**config.mk**
```make
export PLATFORM = asap7
export DESIGN_NAME = pipe_stage_buf
export DESIGN_NICKNAME = d
export VERILOG_FILES = /design/src/rtl/cpu_pipe_pkg.sv /design/src/rtl/pipe_buf_mem.sv /design/src/rtl/pipe_stage_buf.sv
export SDC_FILE = /design/constraint.sdc
export NUM_CORES = 1
export LEC_CHECK = 0
export BUFFER_PORTS_ARGS = -buffer_cell BUFx4_ASAP7_75t_R
export CORE_MARGIN = 1
export CORE_UTILIZATION = 42
export CORNER = WC
export DETAILED_ROUTE_END_ITERATION = 7
export MAX_ROUTING_LAYER = M5
export PLACE_DENSITY = 0.74
export SYNTH_ARGS = -nofsm -noshare
export SYNTH_HDL_FRONTEND = slang
export SYNTH_SLANG_ARGS = --single-unit
```
**constraint.sdc**
```tcl
# times in ps, capacitances in fF
create_clock -name clk -period 654 [get_ports clk]
set_input_delay 32.7 -clock clk [delete_from_list [all_inputs] [get_ports clk]]
set_output_delay 32.7 -clock clk [all_outputs]
set_load 0.5 [all_outputs]
```
**src/rtl/cpu_pipe_pkg.sv**
```systemverilog
// Shared CPU pipeline types: per-stage payload bundles, default buffer depth
// and the circular-buffer pointer wrap helper.
package cpu_pipe_pkg;

  localparam int PIPE_DEPTH_DEFAULT = 2;

  typedef struct packed {
    logic [31:0] pc;
    logic [31:0] instr;
  } fede_t;

  typedef struct packed {
    logic [31:0] pc;
    logic [31:0] rs1_val;
    logic [31:0] rs2_val;
    logic [31:0] imm;
    logic [4:0]  rd;
    logic [3:0]  alu_op;
    logic        reg_we;
    logic        mem_re;
    logic        mem_we;
  } deex_t;

  typedef struct packed {
    logic [31:0] alu_res;
    logic [31:0] rs2_val;
    logic [4:0]  rd;
    logic        reg_we;
    logic        mem_re;
    logic        mem_we;
  } exme_t;

  typedef struct packed {
    logic [31:0] wb_val;
    logic [4:0]  rd;
    logic        reg_we;
  } mewb_t;

  // Wraps at depth-1 so non-power-of-two depths never index past the array.
  function automatic int unsigned ptr_inc(input int unsigned ptr, input int unsigned depth);
    return (ptr >= depth - 1) ? 0 : ptr + 1;
  endfunction

endpackage

```
**src/rtl/pipe_buf_mem.sv**
```systemverilog
// DEPTH x DATA_W storage for the stage buffer: one synchronous write port,
// asynchronous read port; contents are never reset.
module pipe_buf_mem #(
  parameter int DATA_W = 32,
  parameter int DEPTH  = 2,
  parameter int PTR_W  = 1
) (
  input  logic              clk,
  input  logic              wr_en,
  input  logic [PTR_W-1:0]  wr_ptr,
  input  logic [DATA_W-1:0] wr_data,
  input  logic [PTR_W-1:0]  rd_ptr,
  output logic [DATA_W-1:0] rd_data
);

  logic [DATA_W-1:0] mem_q [DEPTH];
  logic [DATA_W-1:0] mem_d [DEPTH];

  always_comb begin
    mem_d = mem_q;
    if (wr_en) begin
      mem_d[wr_ptr] = wr_data;
    end
  end

  always_ff @(posedge clk) begin
    mem_q <= mem_d;
  end

  assign rd_data = mem_q[rd_ptr];

endmodule

```
**src/rtl/pipe_stage_buf.sv**
```systemverilog
// Elastic inter-stage register: valid/ready circular buffer, 1-cycle latency,
// in_ready = !full (state only), stall freezes output, flush drops and counts.
module pipe_stage_buf
  import cpu_pipe_pkg::*;
#(
  parameter int DATA_W = 32,
  parameter int DEPTH  = PIPE_DEPTH_DEFAULT,
  parameter int CNT_W  = 16
) (
  input  logic                       clk,
  input  logic                       rst,
  input  logic                       in_valid,
  output logic                       in_ready,
  input  logic [DATA_W-1:0]          in_data,
  output logic                       out_valid,
  input  logic                       out_ready,
  output logic [DATA_W-1:0]          out_data,
  input  logic                       stall,
  input  logic                       flush,
  output logic [$clog2(DEPTH+1)-1:0] occupancy,
  output logic [CNT_W-1:0]           drop_cnt
);

  localparam int PTR_W = (DEPTH > 1) ? $clog2(DEPTH) : 1;
  localparam int OCC_W = $clog2(DEPTH + 1);
  // Headroom for drop_cnt + up to DEPTH+1 dropped beats before saturating.
  localparam int SUM_W = CNT_W + 5;
  localparam logic [CNT_W-1:0] CNT_MAX = '1;

  logic [PTR_W-1:0] wr_ptr_q, wr_ptr_d;
  logic [PTR_W-1:0] rd_ptr_q, rd_ptr_d;
  logic [OCC_W-1:0] count_q, count_d;
  logic [CNT_W-1:0] drop_cnt_q, drop_cnt_d;
  logic [SUM_W-1:0] drop_sum;
  logic             push;
  logic             pop;

  always_comb begin
    in_ready   = (count_q != OCC_W'(DEPTH));
    out_valid  = (count_q != '0) && !stall;
    push       = in_valid && in_ready && !flush;
    pop        = out_valid && out_ready && !flush;
    drop_sum   = SUM_W'(drop_cnt_q) + SUM_W'(count_q) + SUM_W'(in_valid && in_ready);

    wr_ptr_d   = wr_ptr_q;
    rd_ptr_d   = rd_ptr_q;
    count_d    = count_q;
    drop_cnt_d = drop_cnt_q;

    if (flush) begin
      wr_ptr_d   = '0;
      rd_ptr_d   = '0;
      count_d    = '0;
      drop_cnt_d = (drop_sum > SUM_W'(CNT_MAX)) ? CNT_MAX : drop_sum[CNT_W-1:0];
    end else begin
      if (push) begin
        wr_ptr_d = PTR_W'(ptr_inc(32'(wr_ptr_q), DEPTH));
      end
      if (pop) begin
        rd_ptr_d = PTR_W'(ptr_inc(32'(rd_ptr_q), DEPTH));
      end
      case ({push, pop})
        2'b10:   count_d = count_q + OCC_W'(1);
        2'b01:   count_d = count_q - OCC_W'(1);
        default: count_d = count_q;
      endcase
    end
  end

  always_ff @(posedge clk) begin
    if (rst) begin
      wr_ptr_q   <= '0;
      rd_ptr_q   <= '0;
      count_q    <= '0;
      drop_cnt_q <= '0;
    end else begin
      wr_ptr_q   <= wr_ptr_d;
      rd_ptr_q   <= rd_ptr_d;
      count_q    <= count_d;
      drop_cnt_q <= drop_cnt_d;
    end
  end

  assign occupancy = count_q;
  assign drop_cnt  = drop_cnt_q;

  pipe_buf_mem #(
    .DATA_W (DATA_W),
    .DEPTH  (DEPTH),
    .PTR_W  (PTR_W)
  ) u_mem (
    .clk     (clk),
    .wr_en   (push),
    .wr_ptr  (wr_ptr_q),
    .wr_data (in_data),
    .rd_ptr  (rd_ptr_q),
    .rd_data (out_data)
  );

endmodule
```
### Yosys cells after proc, flatten, opt, wreduce, memory -nomap -nowiden

Index checks and enable logic that the tools add are counted.

| storage, ports and cells | value |
|---|---|
| flip-flop bits (word level) | 84 |
| output and inout bits | 52 |
| input bits | 38 |
| logic and storage cells | 44 |

| cells by class | value |
|---|---|
| bitwise operators | 2 |
| muxes and demuxes | 10 |
| add/subtract/negate cells | 6 |
| reduce and logical (&&, ||, !) cells | 11 |
| eq/ne operators | 3 |
| $lt $le $gt $ge | 6 |

Operators with widths:

| kind | number |
|---|---|
| $mux W32 | 4 |
| $bwmux W64 | 1 |
| $demux W32 S1 | 1 |
| $add A17 B1 Y18 | 1 |
| $gt A18 B16 Y1 const B | 1 |
| $add A16 B2 Y17 | 1 |
| $mux W16 | 1 |
| $logic_and A1 B1 Y1 | 6 |
| $ge A2 B2 Y1 const B | 2 |
| $not A1 Y2 | 2 |
| $pmux W2 S2 | 1 |
| $reduce_bool A2 Y1 | 2 |
| $add A1 B1 Y1 const B | 2 |
| $add A2 B1 Y2 const B | 1 |
| $eq A2 B1 Y1 const B | 1 |
| $eq A2 B2 Y1 const B | 1 |
| $ge A1 B1 Y1 const B | 2 |
| $logic_not A1 Y1 | 2 |
| $lt A2 B1 Y1 const B | 1 |
| $mux W1 | 2 |
| $ne A2 B2 Y1 const B | 1 |
| $reduce_or A2 Y1 | 1 |
| $sub A2 B1 Y2 const B | 1 |

### Depth between registers and ports, before layout

Gate-level depths: netlist of run 1.

| depth | value |
|---|---|
| depth after elaboration | 6 |
| depth in mapped cells | 11 |
| mapped depth without buffers | 10 |

### Cells and area by module

Synthesis of run 1 repeated with hierarchy kept, for this count alone.

| second synthesis, totals | value |
|---|---|
| cell total of the unflattened synthesis | 446 |
| area, all modules | 57.431 um2 |

By module, submodules not included:

| module | area each (um2) | times used | cells each | seq. area each (um2) |
|---|---|---|---|---|
| pipe_buf_mem | 40.605 | 1 | 314 | 18.662 |
| pipe_stage_buf | 16.825 | 1 | 132 | 5.832 |

### Least setup slack after synthesis of run 1

No wires, ideal clock.

| timing | value |
|---|---|
| path type | register to register |
| start | register count_q[0], in the netlist occupancy[0] |
| end | register drop_cnt_q[14], in the netlist drop_cnt[14] |
| arrival | 554.9 ps |
| buffers on the path | 1 |
| library setup time | 29.1 ps |
| stages on the path, launching flop included | 12 |
| data required time | 624.9 ps |
| slack | 70.0 ps |
| period minus slack after synthesis | 584.0 ps |
| cell sequence | DFFHQNx1 > INVx1 > OAI21x1 > FAx1 > INVx1 > FAx1 > INVx1 > OR5x1 > BUFx3 > OR4x1 > NAND2x1 > AND3x2 |

| between the ends | value |
|---|---|
| word-level cells in the longest chain between the ends | 5 |
| elaborated cells on any way between the ends | 6 |
| classes of those cells | 2 x add/sub; 1 x order compare; 1 x eq/ne; 1 x mux; 1 x reduce/logical |

Ends and longest elaborated chain:

| element | line | RTL |
|---|---|---|
| from (decl) | pipe_stage_buf.sv:32 | `logic [OCC_W-1:0] count_q, count_d;` |
| from (signal assigned) | pipe_stage_buf.sv:79 | `count_q <= count_d;` |
| parallel branches: the longest is 2 deep, another holds $add A16 B2 Y17 | n/a |  |
| $add A17 B1 Y18 (*) | pipe_stage_buf.sv:43 | `drop_sum = SUM_W'(drop_cnt_q) + SUM_W'(count_q) + SUM_W'(in_valid && in_ready);` |
| $gt A18 B16 Y1 | pipe_stage_buf.sv:54 | `drop_cnt_d = (drop_sum > SUM_W'(CNT_MAX)) ? CNT_MAX : drop_sum[CNT_W-1:0];` |
| $mux W16 (*) | pipe_stage_buf.sv:54 |  |
| to (signal assigned) | pipe_stage_buf.sv:80 | `drop_cnt_q <= drop_cnt_d;` |
| to (decl) | pipe_stage_buf.sv:33 | `logic [CNT_W-1:0] drop_cnt_q, drop_cnt_d;` |

Every way passes the cells marked *.
A chain may end at the register's enable or synchronous reset.

### Final worst setup path of run 1

| timing | value |
|---|---|
| start | register count_q[0], in the netlist occupancy[0] |
| end | register drop_cnt_q[7], in the netlist drop_cnt[7] |

Same word-level chain as after synthesis.

==> impl_metrics.json, run 1 <==
{
  "status": "finished clean",
  "start_util_pct": 43.0,
  "dpl_cell_area_um2": 65.6,
  "crit_fanout": 10,
  "syn_avg_cell_area_um2": 0.126,
  "reg2regPathDepth": 10,
  "rows": 42,
  "root_buffer": "BUFx4",
  "drt-pass1-iter-count": 2,
  "ys_seq_elements": 84,
  "holdWs_ps": 8.02,
  "slew_violations": 0,
  "synth_fp_nets": 482,
  "totalWireLength_um": 1000,
  "yosysWarningCount": 1,
  "synth_cells": 442,
  "fin_skew_ps": 6.56,
  "clock_power_share_pct": 21.1,
  "coreArea_um2": 130,
  "drc_errors": 0,
  "cts_buffer_depth": 2,
  "wl_per_cell_um": 1.55,
  "fin_area_um2": 69.6,
  "fin_setup_tns_ps": 0,
  "synth_area_um2": 55.8,
  "p_int_w": 0.000232,
  "setup_slack_ps": 66.7,
  "die_y_um": 13.5,
  "nFillCells": 673,
  "drv_cap": 0,
  "max_slew_margin_pct": 38.8,
  "routabilityCongestion": 0.588,
  "multiInputGateArea_um2": 26.3,
  "p_seq_share_pct": 53.4,
  "cts_resized": 0,
  "seq_area_um2": 24.5,
  "p_switching_w": 0.0000815,
  "num_io_pins": 90,
  "antenna_cells": 0,
  "dr_wl_m4_um": 81,
  "antenna_left": 0,
  "wl_m3_um": 451,
  "yosysUniqueCellTypes": 26,
  "critical_path_class": "flip-flop to flip-flop",
  "startpoint_type": "flip-flop",
  "hold_depth": 3,
  "cts_tree": "built",
  "tightest_slew_ps": 196,
  "power.density_mw_per_mm2": 4520,
  "grt_use_total_pct": 9.24,
  "area_delta_synth_final_pct": 24.8,
  "drt_iter0_markers": 87,
  "worstSetupEndpointType": "flip-flop",
  "numCtsBuffers": 9,
  "hold_viol_final": 0,
  "cp.required_ps": 724,
  "cp_common_cell": "INVx1",
  "via_count": 3876,
  "fin_crit_ps": 587,
  "crit_slowest_cell": "OR5x1",
  "dp_slack_ps": 70.4,
  "crit_path_cell_trace": "INVx1, OAI21x1, FAx1, INVx1, FAx1, INVx1, OR5x1, OR3x1, BUFx2, AOI21x1",
  "max-vdd-ir-drop_mv": 1.54,
  "setup_violations": 0,
  "max_freq_mhz": 1700,
  "finalPower_w": 0.000315,
  "layout-drive-gt1-share_pct": 37.1,
  "dieArea_um2": 183,
  "grt_pass1_vias": 3894,
  "grt-ovfl-total": 0,
  "ys_seq_area_share_pct": 43.9,
  "dp_hpwl_um": 701,
  "die_x_um": 13.5,
  "viasPerCell": 6.02,
  "leakage_nw": 867,
  "timing.final.crit_share_pct": 89.8,
  "hold_path.class": "input port to flip-flop",
  "ctsHtreeMaxLevel": 3,
  "pwr-share-comb_pct": 25.6,
  "cp.arrival_ps": 657,
  "worst_skew_pair.late_latency_ps": 92,
  "switching_share_pct": 25.9,
  "wl_m2_um": 426,
  "grt_max_degree": 66,
  "cts_sinks": 84,
  "clkTransAtPathRegs_ps": 38,
  "grt_pass1_wl_um": 1700,
  "rsz0062_at_grt": "false",
  "numPortBuffers": 89,
  "crit_path_max_incr_delay_ps": 106,
  "fin_nets": 595
}
==> kinds of logic (layout without fill, tap and decap cells) <==
family                     count (synthesis)  in the layout  synth area share, %
and+or+nand+nor                          140            140                 22.4
AOI/OAI and AO/OA                        115            115                 19.8
buffers and inverters                     86            204                 8.88
DFF                                       84             84                 43.9
xor gates and xnor gates                  14             14                 4.02
adders and majority gates                  3              3                0.967
==> worst max-delay path: cells and delay by family (launching register included) <==
kind	cells	cell delay [ps]
simple gates	2	169
fa+ha+maj	2	89
buf+inv	4	163
compound gates	2	57
flops	1	85
==> sequential cells by signal, summed over array words and instances, names as in the netlist <==
| register | flops |
|---|---|
| u_mem.mem_q | 64 |
| drop_cnt | 16 |
| occupancy | 2 |
| rd_ptr_q | 1 |
| wr_ptr_q | 1 |
==> routing by layer <==
metal / GRT usage, % / part of all wire, %
M2: 15.9 / 43
M6: - / 0
M5: 2.52 / 4.1
M7: - / 0
M4: 2.87 / 8.1
M3: 13.5 / 45
==> cell usage in the layout, fill, tap and decap left out, types with 2 or more instances in the layout <==
cell / Yosys / layout
AND2x2: 6 / 6
AND4x1: 4 / 4
AO21x1: 64 / 64
AOI21x1: 11 / 11
BUFx2: 14 / 39
BUFx4: 0 / 98
BUFx4f: 2 / 2
BUFx6f: 2 / 2
DFFHQNx1: 84 / 83
FAx1: 2 / 2
INVx1: 58 / 58
INVx3: 0 / 2
NAND2x1: 37 / 37
NOR2x1: 69 / 69
OA211x2: 4 / 4
OA21x2: 34 / 34
OAI21x1: 2 / 2
OR3x1: 11 / 11
OR4x1: 7 / 7
OR5x1: 3 / 3
XNOR2x2: 14 / 14
==> power groups by stage <==
stage	Combinational, W	Sequential, W	Clock, W
6_report	0.0000805	0.000168	0.0000663
5_1_grt	0.0000855	0.000169	0.0000714
4_1_cts	0.0000811	0.000168	0.0000679
3_5_place_dp	0.0000779	0.000173	0
3_3_place_gp	0.0000768	0.000172	0
2_1_floorplan	0.0000552	0.000171	0
==> final cells by class <==
| cell class | count | area share, % |
|---|---|---|
| Timing Repair Buffer | 129 | 17.5 |
| Clock buffer | 13 | 1.86 |
| Inverter | 59 | 3.73 |
| Clock inverter | 3 | 0.356 |
| Tap cell | 84 | 3.52 |
| Multi-Input combinational cell | 272 | 37.8 |
| Sequential cell | 84 | 35.2 |
==> path summary, 6_finish.rpt <==
check,from,endpoint,slack (ps)
hold / removal,rst,drop_cnt[2]$_SDFFE_PP0P_,8
setup reg to reg,occupancy[0]$_SDFFE_PP0P_,drop_cnt[7]$_SDFFE_PP0P_,67
setup / recovery,occupancy[0]$_SDFFE_PP0P_,drop_cnt[7]$_SDFFE_PP0P_,67
hold reg to reg,drop_cnt[15]$_SDFFE_PP0P_,drop_cnt[15]$_SDFFE_PP0P_,83
==> what timing repair did <==
item,4_1_cts,5_1_grt
endpoints found under the hold margin,78,0
hold buffers,34,0
setup buffers,0,0
==> cell usage after synthesis <==
| cell | n | area share, % |
|---|---|---|
| OR5x1 | 3 | 0.63 |
| NOR2x1 | 69 | 11 |
| BUFx6f | 2 | 0.52 |
| AOI21x1 | 11 | 2.3 |
| OA211x2 | 4 | 0.84 |
| FAx1 | 2 | 0.73 |
| BUFx4f | 2 | 0.42 |
| AND2x2 | 6 | 0.94 |
| AO21x1 | 64 | 10 |
| BUFx3 | 8 | 1.3 |
| AND4x1 | 4 | 0.73 |
| OR2x2 | 1 | 0.16 |
| OAI21x1 | 2 | 0.42 |
| BUFx5 | 1 | 0.21 |
| AND3x1 | 1 | 0.16 |
| NAND2x1 | 37 | 5.8 |
| MAJx2 | 1 | 0.24 |
| BUFx2 | 14 | 1.8 |
| AND3x2 | 1 | 0.18 |
| INVx2 | 1 | 0.10 |
| INVx1 | 58 | 4.5 |
| DFFHQNx1 | 84 | 44 |
| XNOR2x2 | 14 | 4.0 |
| OR3x1 | 11 | 1.7 |
| OA21x2 | 34 | 6.2 |
| OR4x1 | 7 | 1.3 |
==> per-stage QoR <==
step | utilization (%) | cells
2_1_floorplan | - | 442
3_3_place_gp | 50.6 | 594
3_5_place_dp | 50.6 | 594
4_1_cts | 53.7 | 644
5_1_grt | 53.7 | 644
6_report | 53.7 | 644
Note: power is estimated with default switching activity, not from simulation.
==> run 2: changes to the inputs <==
- PLACE_DENSITY: 0.74 -> not set
- PLACE_DENSITY_LB_ADDON: not set -> 0.15
==> impl_metrics.json, run 2 (synthesis gave the netlist of run 1 again) <==
{
  "antenna_left": 0,
  "layout-drive-gt1-share_pct": 37.3,
  "startpoint_type": "flip-flop",
  "setup_violations": 0,
  "cts_hold_buf": 34,
  "fin_area_um2": 69.8,
  "dieArea_um2": 183,
  "root_buffer": "BUFx4",
  "wl_m2_um": 403,
  "critical_path_class": "flip-flop to flip-flop",
  "rsz0062_at_grt": "false",
  "numCtsBuffers": 9,
  "antenna_cells": 0,
  "start_util_pct": 43.0,
  "crit_fanout": 10,
  "die_y_um": 13.5,
  "crit_slowest_cell": "OR5x1",
  "ctsHtreeMaxLevel": 3,
  "viasPerCell": 5.75,
  "fin_setup_tns_ps": 0,
  "drc_errors": 0,
  "rows": 42,
  "crit_path_cell_trace": "INVx1, OAI21x1, FAx1, INVx1, FAx1, INVx1, OR5x1, OR3x1, BUFx2, AOI21x1",
  "status": "finished clean",
  "via_count": 3707,
  "worst_skew_pair.late_latency_ps": 91,
  "cts_tree": "built",
  "instances_no_fill": 645,
  "die_x_um": 13.5,
  "nFillCells": 704,
  "routabilityCongestion": 0.541,
  "wl_m3_um": 426,
  "cts_buffer_depth": 2,
  "grt_pass1_wl_um": 1580,
  "area_delta_synth_final_pct": 25.0,
  "fin_crit_ps": 584,
  "numPortBuffers": 89,
  "worstSetupEndpointType": "flip-flop",
  "multiInputGateArea_um2": 26.3,
  "dpl_cell_area_um2": 65.6,
  "cp_top_family": "simple AND/OR/NAND/NOR gates",
  "drt_iter0_markers": 94,
  "drt-pass1-iter-count": 3,
  "leakage_nw": 868,
  "grt_max_degree": 66,
  "fin_nets": 598,
  "cp.arrival_ps": 652,
  "hold_path.class": "input port to flip-flop",
  "num_io_pins": 90,
  "max_freq_mhz": 1710,
  "dp_cells": 594,
  "worst-path-buf-inv": 4,
  "cts_sinks": 84,
  "grt_use_total_pct": 8.72,
  "largest_reg_flops": 64,
  "power.density_mw_per_mm2": 4510,
  "max-vdd-ir-drop_mv": 1.78,
  "dr_wl_m4_um": 58,
  "slew_violations": 0,
  "cts_setup_buffers": 0,
  "grt_pass1_vias": 3705,
  "final_cell_mix": "98 x BUFx4, 83 x DFFHQNx1, 69 x NOR2x1, 64 x AO21x1, 58 x INVx1",
  "drv_cap": 0,
  "coreArea_um2": 130,
  "crit_path_max_incr_delay_ps": 106,
  "hold_viol_final": 0,
  "fin_skew_ps": 5.90,
  "grt-ovfl-total": 0,
  "seq_area_um2": 24.5,
  "cp_common_cell": "INVx1",
  "cts_resized": 0,
  "tightest_slew_ps": 200,
  "wl_per_cell_um": 1.46,
  "largest_register": "u_mem.mem_q",
  "dp_hpwl_um": 653,
  "clkTransAtPathRegs_ps": 35,
  "totalWireLength_um": 940,
  "max_slew_margin_pct": 37.5,
  "cp.required_ps": 722,
  "timing.final.crit_share_pct": 89.3,
  "final_common_cell": "BUFx4"
}
[run 2: final cells by class]
cell class              instances  area share [%]
flip-flops and latches         84            35.2
repair buffers                132            17.7
inverters                      59            3.72
multi-input cells             272            37.8
clock buffers                  13            2.05
clock inverters                 1           0.104
well taps                      84            3.51
[run 2: tightest hold or removal path: cells and delay by family]
family	cells	cell delay, ps
buf+inv	2	70
compound gates	1	20
[run 2: worst paths after layout]
check,startpoint,to,slack [ps],cells after the start
setup / recovery,occupancy[0]$_SDFFE_PP0P_,drop_cnt[3]$_SDFFE_PP0P_,70,10
setup reg to reg,occupancy[0]$_SDFFE_PP0P_,drop_cnt[3]$_SDFFE_PP0P_,70,10
hold / removal,rst,drop_cnt[4]$_SDFFE_PP0P_,8,3
hold reg to reg,drop_cnt[15]$_SDFFE_PP0P_,drop_cnt[15]$_SDFFE_PP0P_,85,1
[run 2: per-layer routing]
layer / GRT usage, % / share of wire (%) / vias to the layer above
M3: 12.6 / 45 / 125
M6: - / 0 / 0
M5: 3.49 / 5.5 / 0
M1: - / - / 1633
M2: 14.7 / 43 / 1891
M7: - / 0 / -
M4: 2.16 / 6.2 / 58
[run 2: where the power goes]
group          total [W]  internal, W  switching [W]
registers       0.000168     0.000152      0.0000151
logic          0.0000801    0.0000524      0.0000271
clock network  0.0000669    0.0000304      0.0000365
[run 2: metrics by stage]
step | total power [W] | util (%) | hold slack [ps] | worst slack, ps
after floorplan | 0.000227 | - | 45.4 | 70.0
after global placement | 0.000249 | 50.5 | 83.1 | 78.7
after detailed placement | 0.000250 | 50.5 | 84.4 | 73.1
after CTS | 0.000318 | 53.6 | 3.81 | 67.4
after global routing | 0.000327 | 53.7 | 0.272 | 31.1
final | 0.000315 | 53.7 | 8.31 | 70.3
==> run 3: changes to the inputs <==
- clock period: 654 -> 660 ps (I/O delays scaled with it)
==> impl_metrics.json, run 3 (synthesis gave the netlist of run 1 again) <==
{
  "r2r-start": "occupancy[0]$_SDFFE_PP0P_",
  "max_slew_margin_pct": 35.7,
  "min_to": "drop_cnt[4]$_SDFFE_PP0P_",
  "viasPerCell": 5.87,
  "startpoint_type": "flip-flop",
  "critical_path_class": "flip-flop to flip-flop",
  "die_x_um": 13.5,
  "finalPower_w": 0.000311,
  "setup_violations": 0,
  "reg2regPathDepth": 10,
  "numPortBuffers": 89,
  "cts_setup_buffers": 0,
  "setup_slack_ps": 72.5,
  "leakage_nw": 867,
  "cts_tree": "built",
  "fin_skew_ps": 6.17,
  "holdCritStartpoint": "rst",
  "r2r-end": "drop_cnt[10]$_SDFFE_PP0P_",
  "ctsHtreeMaxLevel": 3,
  "instances_no_fill": 643,
  "drv_cap": 0,
  "hold_depth": 3,
  "fin_nets": 595,
  "drc_errors": 0,
  "startpoint": "occupancy[0]$_SDFFE_PP0P_",
  "largest_reg_flops": 64,
  "grt_pass1_vias": 3586,
  "start_util_pct": 43.0,
  "fin_setup_tns_ps": 0,
  "final_common_cell": "BUFx4",
  "via_count": 3773,
  "clkTransAtPathRegs_ps": 37,
  "totalWireLength_um": 966,
  "power.density_mw_per_mm2": 4470,
  "drt-pass1-iter-count": 2,
  "wl_per_cell_um": 1.50,
  "utilization_pct": 53.6,
  "area_delta_synth_final_pct": 24.7,
  "grt_max_degree": 65,
  "grt_pass1_wl_um": 1570,
  "crit_fanout": 10,
  "die_y_um": 13.5,
  "num_io_pins": 90,
  "dp_slack_ps": 78.1,
  "grt_use_total_pct": 8.72,
  "grt-ovfl-total": 0,
  "cp.required_ps": 729,
  "cts_buffer_depth": 2,
  "drt_iter0_markers": 50,
  "dieArea_um2": 183,
  "routabilityCongestion": 0.550,
  "nFillCells": 682,
  "dp_cells": 594,
  "status": "finished clean",
  "rsz0062_at_grt": "false",
  "final_cell_mix": "98 x BUFx4, 83 x DFFHQNx1, 69 x NOR2x1, 64 x AO21x1, 58 x INVx1",
  "coreArea_um2": 130,
  "tightest_slew_ps": 206,
  "fin_crit_ps": 588,
  "timing.final.crit_share_pct": 89.0,
  "max_freq_mhz": 1700,
  "layout-drive-gt1-share_pct": 37.0,
  "largest_register": "u_mem.mem_q",
  "cts_sinks": 84,
  "hold_viol_final": 0,
  "slew_violations": 0,
  "dp_hpwl_um": 662,
  "rows": 42,
  "root_buffer": "BUFx4",
  "worstSetupEndpointType": "flip-flop",
  "antenna_cells": 0,
  "r2r_slack_ps": 72,
  "numCtsBuffers": 9,
  "antenna_left": 0,
  "worst_skew_pair.late_latency_ps": 92,
  "hold_path.class": "input port to flip-flop",
  "cp.arrival_ps": 657,
  "max-vdd-ir-drop_mv": 1.70
}
[run 3: through the flow]
stage / cell area [um^2] / hold slack, ps
floorplan: 55.8 / 45.7
global placement: 65.6 / 83.4
detailed placement: 65.6 / 84.7
CTS: 69.6 / 4.47
global route: 69.6 / 0.526
finish: 69.6 / 7.40
[run 3: final cells by class]
cell class	instances	area, um^2	share of cell area [%]
clock buffers	14	1.41	2.03
clock inverters	1	0.0729	0.105
inverters	59	2.60	3.73
multi-input cells	272	26.3	37.9
flip-flops and latches	84	24.5	35.2
well taps	84	2.45	3.52
repair buffers	129	12.2	17.5
[run 3: routing by layer]
| metal | track usage (%) | vias to the layer above | routed length (um) |
|---|---|---|---|
| M7 | - | - | 0 |
| M6 | - | 0 | 0 |
| M3 | 12.2 | 148 | 427 |
| M2 | 15.3 | 1941 | 430 |
| M4 | 2.25 | 56 | 60 |
| M1 | - | 1628 | - |
| M5 | 3.19 | 0 | 47 |
[run 3: how the worst max path moves through the flow]
stage / to / cells after the start / slack (ps)
5_1_grt: drop_cnt[4]$_SDFFE_PP0P_ / 10 / 40
4_1_cts: drop_cnt[10]$_SDFFE_PP0P_ / 10 / 73
3_5_place_dp: drop_cnt[11]$_SDFFE_PP0P_ / 10 / 78
6_report: drop_cnt[10]$_SDFFE_PP0P_ / 10 / 72
3_3_place_gp: drop_cnt[7]$_SDFFE_PP0P_ / 10 / 85
2_1_floorplan: drop_cnt[14]$_SDFFE_PP0P_ / 11 / 76
[run 3: report_power, final]
| group | total, W | internal (W) | switching [W] |
|---|---|---|---|
| clock | 0.0000656 | 0.0000284 | 0.0000372 |
| sequential | 0.000166 | 0.000151 | 0.0000151 |
| combinational | 0.0000790 | 0.0000518 | 0.0000266 |
[run 3: critical path: stages, from the launching register on]
cell	delay, ps
DFFHQNx1	84
INVx1	34
OAI21x1	31
FAx1	37
INVx1	35
FAx1	54
INVx1	31
OR5x1	105
OR3x1	64
BUFx2	63
AOI21x1	26
[run 3: timing repair]
item                                   in CTS  in global routing
hold buffers                               34                  0
resized for setup                           0                  0
endpoints found under the hold margin      78                  0
